$ cat config.mk
export PLATFORM = ihp-sg13g2
export DESIGN_NAME = uart_work_assembler
export DESIGN_NICKNAME = d
export VERILOG_FILES = /design/src/rtl/uart_work_assembler.sv
export SDC_FILE = /design/constraint.sdc
export NUM_CORES = 2
export LEC_CHECK = 0
export BUFFER_PORTS_ARGS = -buffer_cell sg13g2_buf_2
export CAP_MARGIN = 10
export CORE_UTILIZATION = 40
export DETAILED_ROUTE_END_ITERATION = 16
export PLACE_DENSITY = 0.61
export SYNTH_ARGS = -nofsm -noshare
export SYNTH_HDL_FRONTEND = slang
export SYNTH_SLANG_ARGS = --single-unit
$ cat constraint.sdc
create_clock -name clk -period 3.6 [get_ports clk]
set_input_delay 0.72 -clock clk [delete_from_list [all_inputs] [get_ports clk]]
set_output_delay 0.72 -clock clk [all_outputs]
set_load 0.01 [all_outputs]
$ cat src/rtl/uart_work_assembler.sv
// uart_work_assembler
// Receive-side packet assembler for the miner's serial link. Collects a
// 45-byte work packet (32-byte midstate, 12-byte data tail, XOR checksum)
// from the UART receiver and validates it. A good packet updates
// midstate/data with a one-cycle new_work strobe. A bad checksum, an
// inter-byte timeout or a UART framing error discards the partial packet
// with a pkt_error strobe and a sticky err_code.

module uart_work_assembler #(
    parameter int baud_rate     = 9600,
    parameter int sys_clk_freq  = 100000000,
    parameter int timeout_bytes = 4
) (
    input  logic         clk,
    input  logic         rst,
    input  logic         received,
    input  logic [7:0]   rx_byte,
    input  logic         recv_error,
    output logic [255:0] midstate,
    output logic [95:0]  data,
    output logic         new_work,
    output logic         busy,
    output logic         pkt_error,
    output logic [1:0]   err_code
);

    // Inter-byte gap, in clk cycles, after which a partial packet is dropped.
    localparam int timeout_cycles = timeout_bytes * 10 * (sys_clk_freq / baud_rate);
    localparam int timer_width    = $clog2(timeout_cycles + 1);

    localparam logic [timer_width-1:0] timer_load = timer_width'(timeout_cycles);
    localparam logic [timer_width-1:0] timer_one  = timer_width'(1);
    localparam logic [5:0]             last_index = 6'd44;

    localparam logic [1:0] err_checksum = 2'd1;
    localparam logic [1:0] err_timeout  = 2'd2;
    localparam logic [1:0] err_uart     = 2'd3;

    typedef enum logic {
        IDLE,
        COLLECT
    } state_t;

    state_t                 state_q, state_d;
    logic [5:0]             cnt_q, cnt_d;
    logic [7:0]             acc_q, acc_d;
    logic [351:0]           sr_q, sr_d;
    logic [timer_width-1:0] timer_q, timer_d;
    logic [255:0]           midstate_d;
    logic [95:0]            data_d;
    logic                   new_work_d;
    logic                   busy_d;
    logic                   pkt_error_d;
    logic [1:0]             err_code_d;

    // Next-state and datapath: decide what each received byte, gap cycle or
    // UART error does to the packet in progress.
    always_comb begin
        // NOTE: every signal gets a default first so no path can infer a latch.
        state_d     = state_q;
        cnt_d       = cnt_q;
        acc_d       = acc_q;
        sr_d        = sr_q;
        timer_d     = timer_q;
        midstate_d  = midstate;
        data_d      = data;
        new_work_d  = 1'b0;
        pkt_error_d = 1'b0;
        err_code_d  = err_code;

        case (state_q)
            IDLE: begin
                // A framing error here has no partial packet to abort; a byte
                // that arrives with it is not trusted and is dropped.
                if (received && !recv_error) begin
                    sr_d    = {sr_q[343:0], rx_byte};
                    acc_d   = rx_byte;
                    cnt_d   = 6'd1;
                    timer_d = timer_load;
                    state_d = COLLECT;
                end
            end

            COLLECT: begin
                if (recv_error) begin
                    // Error beats a simultaneous byte: the byte is dropped.
                    pkt_error_d = 1'b1;
                    err_code_d  = err_uart;
                    cnt_d       = 6'd0;
                    timer_d     = '0;
                    state_d     = IDLE;
                end else if (received) begin
                    if (cnt_q == last_index) begin
                        // Checksum byte: it is compared, never shifted in.
                        if (rx_byte == acc_q) begin
                            midstate_d = sr_q[351:96];
                            data_d     = sr_q[95:0];
                            new_work_d = 1'b1;
                        end else begin
                            pkt_error_d = 1'b1;
                            err_code_d  = err_checksum;
                        end
                        cnt_d   = 6'd0;
                        timer_d = '0;
                        state_d = IDLE;
                    end else begin
                        // A byte on the expiry cycle still wins and reloads.
                        sr_d    = {sr_q[343:0], rx_byte};
                        acc_d   = acc_q ^ rx_byte;
                        cnt_d   = cnt_q + 6'd1;
                        timer_d = timer_load;
                    end
                end else if (timer_q <= timer_one) begin
                    // This is the full-length gap cycle: abort now so a byte
                    // on the very next cycle already starts a fresh packet.
                    pkt_error_d = 1'b1;
                    err_code_d  = err_timeout;
                    cnt_d       = 6'd0;
                    timer_d     = '0;
                    state_d     = IDLE;
                end else begin
                    timer_d = timer_q - timer_one;
                end
            end

            default: begin
                state_d = IDLE;
                cnt_d   = 6'd0;
                timer_d = '0;
            end
        endcase

        busy_d = (state_d == COLLECT);
    end

    // State register: synchronous reset clears the partial packet and the
    // published work without raising an error.
    always_ff @(posedge clk) begin
        // NOTE: sequential state uses non-blocking assignments only, so every
        // register samples the values from before this edge.
        if (rst) begin
            state_q   <= IDLE;
            cnt_q     <= 6'd0;
            acc_q     <= 8'd0;
            sr_q      <= '0;
            timer_q   <= '0;
            midstate  <= '0;
            data      <= '0;
            new_work  <= 1'b0;
            busy      <= 1'b0;
            pkt_error <= 1'b0;
            err_code  <= 2'd0;
        end else begin
            state_q   <= state_d;
            cnt_q     <= cnt_d;
            acc_q     <= acc_d;
            sr_q      <= sr_d;
            timer_q   <= timer_d;
            midstate  <= midstate_d;
            data      <= data_d;
            new_work  <= new_work_d;
            busy      <= busy_d;
            pkt_error <= pkt_error_d;
            err_code  <= err_code_d;
        end
    end

endmodule

==> out/metrics.cfg <==
[critical_path]
crit_chain = buf_2 > nor2b_2 > nand2_2 > nor3_1 > nand2b_1 > buf_4 > buf_1 > buf_1 > buf_1 > nand2_1 > a21oi_1
cp.required_ns = 3.82
critPathSlowestCell = nand2b_1
crit_buf_inv = 5
worst_path_largest_cell_delay_ns = 0.57
crit_family = simple AND/OR/NAND/NOR gates
path_class = in2reg
cp_data_arrival_time_ns = 2.65
reg2reg_slack_ns = 1.22
critical_path.max_fanout = 8
endpoint_kind = register
path_common_cell = buf_1
cp-start-kind = input port

[sta]
timing.final.ws_setup_ns = 1.18
finalHoldViolations = 0
drv_slew = 0
fin_skew_ns = 0.0104
fin_crit_sh_pct = 67.3
min_period_ns = 2.42
worst_slew_pin_slew_ns = 0.650
rsz0062_at_grt = no
maxSlewHeadroom_pct = 74.1
fin_setup_tns_ns = 0
setup_violations = 0
fmax_ghz = 0.413
fanout_violations = 1
hold_ws_ns = 0.290

[logic_synthesis]
synth_compound_area_share_pct = 11.9
yosysWarnings = 1
synthSimpleGateAreaFrac_pct = 19.0
synthCells = 3318
synthesis.area_mm2 = 0.0593
synth_area_leaders = dfrbpq_1 (61%), nand2_1 (17%), a21oi_1 (11%)
synthMuxAreaShare_pct = 0.0306
yosysSeqAreaShare_pct = 61.3
synth_common_cells = nand2_1 (1429), dfrbpq_1 (742), a21oi_1 (712)
netlist.top_cell.by_area = dfrbpq_1
synth-xor-area-share_pct = 0.465
synth_ff_type = dfrbpq_1
synth_top_area_share_pct = 61.3
postSynthAreaPerCell_um2 = 17.9
synth.distinct_cells = 33
yosysMostFrequentCell = nand2_1
synth-seq-cells = 742
synth_comb_area_leader = simple AND/OR/NAND/NOR gates

[clocking]
cts_hold_buf = 0
cts-root-buf = buf_16
clkTransAtPathRegs_ns = 0.02
clock_latency_ns = 0.35
cts_setup_buffers = 0
clock-sinks = 742
cts_buffer_depth = 3
cts_buffers = 110
cts_tree = done
cts-resized-gates = 0
cts_max_level = 4

[min_path]
min_path_type = reg2reg

[global_routing]
grt_use_total_pct = 8.75
antenna_found_initial = 0
grt_pass1_wl_um = 183000
first_global_vias = 25800
overflow = 0
grt_max_degree = 17

[die]
core_area_mm2 = 0.147
taps = 0
die_y_um = 420
start_util_pct = 40.4
num_io_pins = 369
die-area_mm2 = 0.176
die_w_um = 420
rows = 101

[final_layout]
post-route-util_pct = 48.9
n_antenna_cell = 0
design_area_mm2 = 0.0718
nNetsFinal = 4676
drive_gt1_share_pct = 11.3
area_growth_pct = 21.0
fillers = 8558
final_cells = 4666

[placed_design]
portBuffers = 368
place_ws_ns = 0.777
place.gp.congestion = 0.499
place_inst = 4552
dpl.hpwl_um = 95000
placed_area_mm2 = 0.0667

[detailed_routing]
wirelength_um = 120000
drt-vias-per-instance = 5.19
first_pass_iters = 4
drt_iter0_markers = 1041
route.detailed.drc = 0
vias = 24200
ant_nets = 0
wl_per_cell_um = 25.7

[power_and_ir_drop]
p_total_mw = 18.6
p_leak_nw = 5000
p_per_area_mw_per_mm2 = 259
vdd_drop_max_mv = 10.3

[status]
status = finished, violations left
violations = max-fanout violations

[job]
maxCapViolCount = 0

==> final timing paths <==
check                       to         start  depth (start not counted)
hold reg to reg   midstate[41]  midstate[41]                          2
setup reg to reg  midstate[48]      cnt_q[0]                         10
hold / removal    midstate[41]  midstate[41]                          2
setup / recovery  midstate[48]      received                         11
==> layout make-up <==
type                            instances  area (µm²)  share of cell area [%]
Inverter                               10        67.1                  0.0935
Timing Repair Buffer                  757        6290                    8.75
Clock inverter                          1        7.26                  0.0101
Tie cell                              742        5390                    7.50
Multi-Input combinational cell       2301       18600                    25.9
Sequential cell                       742       36300                    50.6
Clock buffer                          113        5130                    7.14
==> layer usage <==
layer | wire length [µm] | GRT usage, %
Metal2 | 65300 | 21.3
Metal3 | 53800 | 14.3
Metal4 | 1070 | 0.0142
Metal5 | 0 | 0
==> sequential cells by signal, indices dropped and copies added (netlist names), 2 cells and up <==
name      cells
acc_q         8
midstate    256
timer_q      19
sr_q        352
data         96
cnt_q         6
err_code      2
==> placed cells by master, fill, tap and decap left out, types with 4 or more instances in the layout <==
cell,Yosys,routed
buf_4,50,7
nand2_1,1429,1429
a21oi_1,712,712
buf_1,89,366
inv_1,9,9
nand2b_1,9,9
nand3_1,6,6
or2_1,4,4
a21o_1,13,13
dfrbpq_1,742,742
buf_2,47,381
nand3b_1,4,4
nor3_1,12,12
buf_16,31,113
tiehi,1,742
nor2_1,26,26
nor4_2,4,4
and2_1,6,6
o21ai_1,25,25
xnor2_1,18,18
a21oi_2,10,10
nor2b_1,5,5
==> logic make-up (layout without fill, tap and decap cells) <==
group | after synthesis | count (layout)
and+or+nand+nor | 1518 | 1518
DFF | 742 | 742
xor gates and xnor gates | 19 | 19
muxes | 1 | 1
AOI/OAI and AO/OA | 763 | 763
buffers and inverters | 274 | 881
other | 1 | 742
==> tightest hold or removal path: cells and delay by family (launching register included) <==
| kind | cells | cell delay, ns |
|---|---|---|
| flip-flops | 1 | 0.17 |
| AO/OA/AOI/OAI | 1 | 0.05 |
| AND/OR/NAND/NOR | 1 | 0.03 |
==> report_power, final <==
| group | switching (mW) | total, mW | internal [mW] |
|---|---|---|---|
| Clock | 2.44 | 7.00 | 4.56 |
| Combinational | 0.309 | 0.394 | 0.0848 |
| Sequential | 0.0135 | 11.2 | 11.2 |
| Total | 2.77 | 18.6 | 15.8 |
(Power assumes the default switching activity.)
